[src/rtl/uart_pkg.sv]
// Shared UART definitions: parity encodings, transmitter FSM states, divisor helper.
package uart_pkg;

    localparam int PAR_NONE = 0;
    localparam int PAR_ODD  = 1;
    localparam int PAR_EVEN = 2;

    typedef enum logic [2:0] {
        IDLE,
        START,
        DATA,
        PAR,
        STOP
    } uart_state_t;

    // Clocks per bit, rounded to nearest.
    function automatic int uart_div(input longint clk_freq, input longint baud);
        return int'((clk_freq + baud / 2) / baud);
    endfunction

endpackage

[src/rtl/sync_fifo.sv]
// Synchronous FIFO, show-ahead read; push visible in level/empty one edge later.
// Backpressure: push ignored when full, pop ignored when empty; full/empty are registered.
module sync_fifo #(
    parameter int WIDTH = 8,
    parameter int DEPTH = 4
) (
    input  logic                   clk,
    input  logic                   rst,
    input  logic                   push,
    input  logic                   pop,
    input  logic [WIDTH-1:0]       wr_data,
    output logic [WIDTH-1:0]       rd_data,
    output logic                   full,
    output logic                   empty,
    output logic [$clog2(DEPTH):0] level
);

    localparam int AW = $clog2(DEPTH);

    if (DEPTH < 2 || (1 << AW) != DEPTH) begin : g_depth_chk
        $error("sync_fifo: DEPTH must be a power of two and at least 2");
    end

    logic [WIDTH-1:0] mem [DEPTH];
    logic [AW-1:0]    wr_ptr;
    logic [AW-1:0]    rd_ptr;
    logic             do_push;
    logic             do_pop;
    logic [AW:0]      level_nxt;

    assign do_push   = push && !full;
    assign do_pop    = pop && !empty;
    assign level_nxt = level + (AW+1)'(do_push) - (AW+1)'(do_pop);
    assign rd_data   = mem[rd_ptr];

    always_ff @(posedge clk) begin
        if (do_push) begin
            mem[wr_ptr] <= wr_data;
        end
    end

    // Pointers wrap naturally because DEPTH is a power of two.
    always_ff @(posedge clk) begin
        if (rst) begin
            wr_ptr <= '0;
            rd_ptr <= '0;
            level  <= '0;
            full   <= 1'b0;
            empty  <= 1'b1;
        end else begin
            if (do_push) begin
                wr_ptr <= wr_ptr + AW'(1);
            end
            if (do_pop) begin
                rd_ptr <= rd_ptr + AW'(1);
            end
            level <= level_nxt;
            full  <= (level_nxt == (AW+1)'(DEPTH));
            empty <= (level_nxt == '0);
        end
    end

endmodule

[src/rtl/uart_tx_cfg.sv]
// Configurable UART transmitter with input FIFO; first start bit one edge after the pushing edge.
// Backpressure: ready drops when the FIFO is full; queued words go out back-to-back.
module uart_tx_cfg
    import uart_pkg::*;
#(
    parameter int CLK_FREQ   = 100_000_000,
    parameter int BAUD_RATE  = 1_152_000,
    parameter int DATA_BITS  = 8,
    parameter int PARITY     = 0,
    parameter int STOP_BITS  = 1,
    parameter int FIFO_DEPTH = 4,
    parameter int TEST_DIV   = 4
) (
    input  logic                        clk,
    input  logic                        rst,
    input  logic [DATA_BITS-1:0]        data_i,
    input  logic                        valid_i,
    output logic                        ready_o,
    input  logic                        test_mode_i,
    output logic                        busy_o,
    output logic [$clog2(FIFO_DEPTH):0] level_o,
    output logic                        tx_o
);

    localparam int BAUD_DIV = uart_div(CLK_FREQ, BAUD_RATE);
    localparam int MAX_DIV  = (BAUD_DIV > TEST_DIV) ? BAUD_DIV : TEST_DIV;
    localparam int CW       = $clog2(MAX_DIV + 1);
    localparam bit HAS_PAR  = (PARITY != PAR_NONE);

    if (BAUD_DIV < 2) begin : g_div_chk
        $error("uart_tx_cfg: baud divisor below 2");
    end
    if (DATA_BITS < 5 || DATA_BITS > 9) begin : g_bits_chk
        $error("uart_tx_cfg: DATA_BITS must be 5..9");
    end
    if (PARITY < PAR_NONE || PARITY > PAR_EVEN) begin : g_par_chk
        $error("uart_tx_cfg: PARITY must be 0, 1 or 2");
    end
    if (STOP_BITS < 1 || STOP_BITS > 2) begin : g_stop_chk
        $error("uart_tx_cfg: STOP_BITS must be 1 or 2");
    end
    if (TEST_DIV < 2) begin : g_tdiv_chk
        $error("uart_tx_cfg: TEST_DIV must be at least 2");
    end

    uart_state_t          state;
    logic [CW-1:0]        cnt;
    logic [CW-1:0]        div_q;
    logic [CW-1:0]        new_div;
    logic [DATA_BITS-1:0] sh;
    logic [DATA_BITS-1:0] fifo_dat;
    logic [3:0]           bit_cnt;
    logic                 stop_cnt;
    logic                 par_q;
    logic                 par_bit;
    logic                 fifo_full;
    logic                 fifo_empty;
    logic                 push;
    logic                 bit_done;
    logic                 last_bit;
    logic                 last_stop;
    logic                 frame_start;
    logic                 to_idle;

    sync_fifo #(
        .WIDTH (DATA_BITS),
        .DEPTH (FIFO_DEPTH)
    ) u_fifo (
        .clk     (clk),
        .rst     (rst),
        .push    (push),
        .pop     (frame_start),
        .wr_data (data_i),
        .rd_data (fifo_dat),
        .full    (fifo_full),
        .empty   (fifo_empty),
        .level   (level_o)
    );

    assign ready_o = !fifo_full;
    assign push    = valid_i && ready_o;

    assign bit_done  = (cnt == '0);
    assign last_bit  = (bit_cnt == 4'(DATA_BITS - 1));
    assign last_stop = (state == STOP) && bit_done && (stop_cnt == 1'(STOP_BITS - 1));

    // A frame starts from IDLE or straight out of the final stop clock, so queued words have no gap.
    assign frame_start = !fifo_empty && ((state == IDLE) || last_stop);
    assign to_idle     = fifo_empty && ((state == IDLE) || last_stop);

    assign new_div = test_mode_i ? CW'(TEST_DIV) : CW'(BAUD_DIV);
    assign par_bit = (PARITY == PAR_ODD) ? ~^fifo_dat : ^fifo_dat;

    always_ff @(posedge clk) begin
        if (rst) begin
            state    <= IDLE;
            tx_o     <= 1'b1;
            busy_o   <= 1'b0;
            cnt      <= '0;
            div_q    <= CW'(BAUD_DIV);
            sh       <= '0;
            bit_cnt  <= '0;
            stop_cnt <= 1'b0;
            par_q    <= 1'b0;
        end else begin
            // When heading to IDLE the FIFO is empty, so only a same-edge push keeps busy up.
            busy_o <= !to_idle || push;

            if (state != IDLE) begin
                cnt <= bit_done ? div_q - CW'(1) : cnt - CW'(1);
            end

            case (state)
                IDLE: begin
                    tx_o <= 1'b1;
                end
                START: begin
                    if (bit_done) begin
                        state   <= DATA;
                        tx_o    <= sh[0];
                        sh      <= sh >> 1;
                        bit_cnt <= '0;
                    end
                end
                DATA: begin
                    if (bit_done) begin
                        if (!last_bit) begin
                            tx_o    <= sh[0];
                            sh      <= sh >> 1;
                            bit_cnt <= bit_cnt + 4'd1;
                        end else if (HAS_PAR) begin
                            state <= PAR;
                            tx_o  <= par_q;
                        end else begin
                            state    <= STOP;
                            tx_o     <= 1'b1;
                            stop_cnt <= 1'b0;
                        end
                    end
                end
                PAR: begin
                    if (bit_done) begin
                        state    <= STOP;
                        tx_o     <= 1'b1;
                        stop_cnt <= 1'b0;
                    end
                end
                STOP: begin
                    if (bit_done) begin
                        if (last_stop) begin
                            state <= IDLE;
                        end else begin
                            stop_cnt <= 1'b1;
                        end
                    end
                end
                default: begin
                    state <= IDLE;
                    tx_o  <= 1'b1;
                end
            endcase

            // test_mode_i only takes effect here, at the start of a frame.
            if (frame_start) begin
                state <= START;
                tx_o  <= 1'b0;
                sh    <= fifo_dat;
                par_q <= par_bit;
                div_q <= new_div;
                cnt   <= new_div - CW'(1);
            end
        end
    end

endmodule

[config.mk]
export PLATFORM = ihp-sg13g2
export DESIGN_NAME = uart_tx_cfg
export DESIGN_NICKNAME = d
export VERILOG_FILES = /design/src/rtl/uart_pkg.sv /design/src/rtl/sync_fifo.sv /design/src/rtl/uart_tx_cfg.sv
export SDC_FILE = /design/constraint.sdc
export NUM_CORES = 1
export LEC_CHECK = 0
export BUFFER_PORTS_ARGS = -buffer_cell sg13g2_buf_1
export CORE_ASPECT_RATIO = 1.1
export CORE_MARGIN = 22
export CORE_UTILIZATION = 41
export CTS_CLUSTER_DIAMETER = 50
export DETAILED_ROUTE_END_ITERATION = 16
export HOLD_SLACK_MARGIN = 0.15
export PLACE_DENSITY = 0.67
export SLEW_MARGIN = 20
export SYNTH_ARGS = -nofsm -noshare
export SYNTH_HDL_FRONTEND = slang
export SYNTH_SLANG_ARGS = --single-unit
[constraint.sdc]
create_clock -name clk -period 2.9 [get_ports clk]
set_clock_uncertainty 0.2 [all_clocks]
set_input_delay 0.435 -clock clk [delete_from_list [all_inputs] [get_ports clk]]
set_output_delay 0.435 -clock clk [all_outputs]
set_load 0.02 [all_outputs]
==> results of run 1 <==
-- power breakdown --
group          internal (mW)  switching (mW)
Clock                  0.427           0.273
Sequential              1.77           0.176
Combinational          0.950           0.517
-- sequential cells by signal (all words and copies together) (netlist names), named ones only --
name / flops
sh: 8
u_fifo.full: 1
div_q: 1
bit_cnt: 4
u_fifo.rd_ptr: 2
cnt: 7
state: 3
stop_cnt: 1
u_fifo.level: 3
u_fifo.wr_ptr: 2
tx_o: 1
u_fifo.mem: 32
u_fifo.empty: 1
busy_o: 1
-- cell usage after synthesis (all sizes together) (6+ instances only) --
master,number
inv,12
nand2b,6
mux4,8
nor3,17
nand3,6
a21oi,30
o21ai,23
buf,14
nand2,23
nor4,6
mux2,36
nor2,26
xnor2,6
and2,7
dfrbpq,69
-- kinds of logic (layout without fill, tap and decap cells) --
| logic type | count (synthesis) | after routing | share of synthesized area [%] |
|---|---|---|---|
| and+or+nand+nor | 111 | 111 | 16.1 |
| DFF | 69 | 69 | 53.5 |
| AOI/OAI and AO/OA | 66 | 66 | 10.4 |
| muxes | 44 | 44 | 15.2 |
| buffers and inverters | 26 | 153 | 3.07 |
| xor gates and xnor gates | 7 | 7 | 1.61 |
| other | 1 | 69 | 0.115 |
-- worst max-delay path: cells and delay by family, from the launching register on --
kind / cells / cell delay (ns)
AOI/OAI and AO/OA: 2 / 0.26
buffers and inverters: 2 / 0.54
DFF: 1 / 0.23
and+or+nand+nor: 3 / 0.73
-- metrics by stage --
stage | worst slack (ns) | area, µm² | instances | utilization, % | power [mW]
finish | 0.834 | 8680 | 519 | 57.2 | 4.12
CTS | 0.872 | 8680 | 519 | 57.2 | 4.09
floorplan | 1.39 | 6810 | 392 | - | 2.64
global placement | 1.05 | 6920 | 411 | 45.6 | 2.83
global route | 0.684 | 8680 | 519 | 57.2 | 4.32
detailed placement | 0.979 | 6920 | 411 | 45.6 | 2.85
-- how the worst min path moves through the flow --
stage                                 from                to
after detailed placement        bit_cnt[3]        bit_cnt[3]
after global placement          bit_cnt[3]        bit_cnt[3]
after floorplan                 bit_cnt[3]        bit_cnt[3]
final                     u_fifo.rd_ptr[0]  u_fifo.rd_ptr[0]
after CTS                           cnt[2]            cnt[2]
after global routing                   rst            cnt[1]
-- layer usage --
| metal | wire length (µm) | part of all wire [%] |
|---|---|---|
| Metal2 | 7010 | 59 |
| Metal3 | 4530 | 38 |
| Metal4 | 291 | 2.5 |
| Metal5 | 18 | 0.15 |
-- cell usage in the layout, fill, tap and decap left out, drive strengths merged, types with 8 or more instances in the layout --
master / n
dlygate4sd3: 80
inv: 23
dfrbpq: 69
mux2: 36
nor2: 26
a21oi: 30
o21ai: 23
buf: 50
mux4: 8
nor3: 17
tiehi: 69
nand2: 23
-- final cells by class --
type / count / area, µm² / share of cell area [%]
clock buffer: 17 / 392 / 4.52
clock inverter: 11 / 59.9 / 0.690
inverter: 12 / 65.3 / 0.753
multi-input combinational: 228 / 2730 / 31.5
sequential: 69 / 3380 / 39.0
tie: 69 / 501 / 5.77
timing repair buffer: 113 / 1550 / 17.8
==> impl_metrics.ini, run 1 <==
[yosys]
synth_warnings = 1
yosysTopAreaCell = dfrbpq_1
ys_types = 35
synth_top_area_share_pct = 53.5
syn_avg_cell_area_um2 = 19.5
ys_seq_area_share_pct = 53.5
syn_area_um2 = 6310
synth_ff_type = dfrbpq_1
synthCells = 324
synth_area_leaders = dfrbpq_1, mux2_1, mux4_1
ys_ff_latch = 69

[setup_path]
endpoint = sh[5]
r2r_slack_ns = 0.83
worst_ep_arrival_time_ns = 2.08
r2r_cells = 7
end_kind = flip-flop
r2r_end = sh[5]
crit_type = flip-flop to flip-flop
required_ns = 2.91
max_stage_delay_ns = 0.40
r2r_start = cnt[0]
cp_slowest_cell = nor3_1
path_max_fanout = 8
crit_chain = nor3_1 -> nand3_1 -> a21o_1 -> buf_1 -> nand2_1 -> a21oi_1 -> dlygate4sd3_1
cp-startpoint = cnt[0]
startpoint_type = flip-flop

[sta]
tightest_slew_ns = 0.555
setup-tns-final_ns = 0
post-route-period-util_pct = 71.2
drv_fanout = 1
holdWs_ns = 0.144
rsz0062_at_grt = false
min_period_ns = 2.07
max_clock_freq_ghz = 0.484
slew_headroom_pct = 77.8
setup_viol = 0
report.final.slew_viol_count = 0
final_hold_viol_count = 0

[floorplan]
nWellTaps = 0
fp-row-count = 34
start_util_pct = 41.6
core-area_um2 = 15200
die_y_um = 174
dieWidth_um = 162
die_area_um2 = 28300
pin_count = 18

[clocking]
ctsHoldBuffers = 80
postCtsResizedCells = 0
cts_buffers = 17
cts_tree = built
htree_levels = 4
cts.sinks = 69
post-cts-setup-buffers = 0
clock_latency_ns = 0.33
root_buffer = buf_4
path_clk_slew_ns = 0.03
cts_buffer_depth = 2

[detailed_routing]
drt-total-wl_mm = 11.9
drc_errors = 0
drtAntennaViolNets = 0
num_vias = 2947
vias_per_cell = 5.68
drtPass1Iterations = 4
drt-initial-drc-count = 180
routedWlPerCell_um = 22.8

[global_routing]
track_usage_pct = 5.93
grt_pass1_wl_mm = 19.4
metal2_usage_pct = 16.3
grt_max_degree = 17
grt_most_used_layer = Metal2
gr-usage-metal4_pct = 0.0478
grt_antenna_before_repair = 0
grt_pass1_vias = 3108
grtUsagemetal3_pct = 8.28
overflow = 0

[finish]
nFillCells = 799
n_antenna_cell = 0
layout.nets = 522
area_growth_syn_to_layout_pct = 37.4
drive_above_1_share_pct = 5.01

[run_status]
status = finished, violations left
violations = fanout limit

[power]
p_per_area_nw_per_um2 = 475
max-vdd-ir-drop_uv = 7770
p_leak_nw = 468

[place]
routabilityCongestion = 0.478
io_buffers = 17
dpl.hpwl_mm = 7.33

[worst_hold_path]
hold_depth = 2
min_path_type = flip-flop to flip-flop

[job]
cap_violations = 0
(Power assumes the default switching activity.)
==> inputs of run 2 (changes only) <==
Clock period 2.9 ns to 2.05 ns, I/O delays scaled along.
==> run 2 against run 1 <==
The run still ends with fanout limit unresolved; non-clock buffer count is 13 lower; core utilization is 1.8 points lower; critical path depth is 1 higher; cell count is 2.5% lower; design area is 3.2% lower; critical path type is now input port to flip-flop; largest power group unchanged; highest routed layer is now Metal4.
==> impl_metrics.ini, run 2 (synthesized netlist as in run 1, its figures left out) <==
[floorplan]
pin_count = 18
nWellTaps = 0
die_y_um = 174
die_area_um2 = 28300
core-area_um2 = 15200
dieWidth_um = 162
start_util_pct = 41.6
fp-row-count = 34

[clocking]
root_buffer = buf_4
cts.sinks = 69
htree_levels = 4
cts_tree = built
cts_buffer_depth = 2
path_clk_slew_ns = 0.03
cts_buffers = 17
clock_latency_ns = 0.33

[finish]
drive_above_1_share_pct = 5.73
reg_top3 = u_fifo.mem (32), sh (8), cnt (7)
final_cell_mix = dfrbpq_1, tiehi, dlygate4sd3_1
largest_reg_flops = 32
layout.nets = 509
final-seq-area_um2 = 3380
n_antenna_cell = 0
multi_input_area_um2 = 2740
area_growth_syn_to_layout_pct = 33.0
regMostFlops = u_fifo.mem
nFillCells = 811
final_area_um2 = 8400

[setup_path]
worst-path-buf-inv = 4
worst_ep_arrival_time_ns = 1.96
startpoint_type = input port
path_max_fanout = 8
end_kind = flip-flop
crit_type = input port to flip-flop
cp_slowest_cell = dlygate4sd3_1
required_ns = 2.06
max_stage_delay_ns = 0.38
critical-path-top-delay-family = buffers and inverters
crit_chain = dlygate4sd3_1 -> buf_1 -> nor2b_2 -> nand2_1 -> nor2_1 -> buf_1 -> mux2_1 -> dlygate4sd3_1

[sta]
post-route-period-util_pct = 95.2
slew_headroom_pct = 83.1
tightest_slew_ns = 0.423
report.final.slew_viol_count = 0
holdWs_ns = 0.146
drv_fanout = 1
rsz0062_at_grt = false
layout_setup_ws_ns = 0.0992
final_hold_viol_count = 0
setup_viol = 0
setup-tns-final_ns = 0
max_clock_freq_ghz = 0.513
min_period_ns = 1.95

[global_routing]
grt_pass1_wl_mm = 18.5
grt_antenna_before_repair = 0
grt_pass1_vias = 2923
track_usage_pct = 5.67
overflow = 0
grt_max_degree = 17

[place]
dpl-instance-area_um2 = 6960
io_buffers = 17
post-place-ws_ns = 0.401
dpl.hpwl_mm = 7.32
routabilityCongestion = 0.482

[worst_hold_path]
min_path_type = flip-flop to flip-flop

[detailed_routing]
drt-total-wl_mm = 11.2
vias_per_cell = 5.50
num_vias = 2782
routedWlPerCell_um = 22.1
drtAntennaViolNets = 0
drc_errors = 0
drtPass1Iterations = 4
drt-initial-drc-count = 188

[power]
p_leak_nw = 479
p_per_area_nw_per_um2 = 658
max-vdd-ir-drop_uv = 6780

[run_status]
status = finished, violations left
violations = fanout limit

[job]
cap_violations = 0
[run 2: cell count changes in the layout (fill, tap and decap cells not counted), sizes merged]
cell / change
buf: +8
dlygate4sd3: -21
[run 2: layout make-up]
cell class                 instances  area share [%]
tie                               69            5.96
multi-input combinational        228            32.6
timing repair buffer             100            15.1
inverter                          12           0.778
sequential                        69            40.2
clock inverter                    11           0.713
clock buffer                      17            4.67
[run 2: where the power goes]
part / switching (mW) / internal [mW]
clock: 0.394 / 0.603
sequential: 0.250 / 2.51
combinational: 0.694 / 1.08
[run 2: worst register-to-register path, stage delays in order (launching register included)]
cell,delay (ns)
dfrbpq_1,0.23
nor4_1,0.16
buf_1,0.15
a21o_1,0.14
nand2_2,0.15
buf_1,0.19
o21ai_1,0.13
a21oi_1,0.05
dlygate4sd3_1,0.38
[run 2: repair_timing]
action | 4_1_cts | 5_1_grt
setup buffers | 0 | 2
endpoints found under the setup margin | 0 | 9
hold endpoints to repair | 53 | 0
hold buffers | 59 | 0
gates resized for setup | 0 | 1
[run 2: metrics by stage]
stage	utilization, %	instances	total power [mW]
6_report	55.3	506	5.53
5_1_grt	55.3	506	5.80
4_1_cts	55.2	504	5.51
3_5_place_dp	45.9	417	4.05
3_3_place_gp	45.9	417	4.02
2_1_floorplan	-	392	3.73
[run 2: per-layer routing]
layer	track usage [%]	up-vias	routed length [µm]	share of wire (%)
Metal5	0	-	0	0
Metal4	0	0	147	1.3
Metal3	8.24	28	4440	40
Metal2	15.3	1237	6620	59
Metal1	-	1517	-	-
[run 2: worst paths after layout]
check	from	slack [ns]	cells after the start	to
worst max-delay path	valid_i	0.1	8	u_fifo.mem[3][3]
worst max register to register	cnt[0]	0.16	8	sh[4]
worst min register to register	tx_o	0.15	2	tx_o
worst min-delay path	tx_o	0.15	2	tx_o
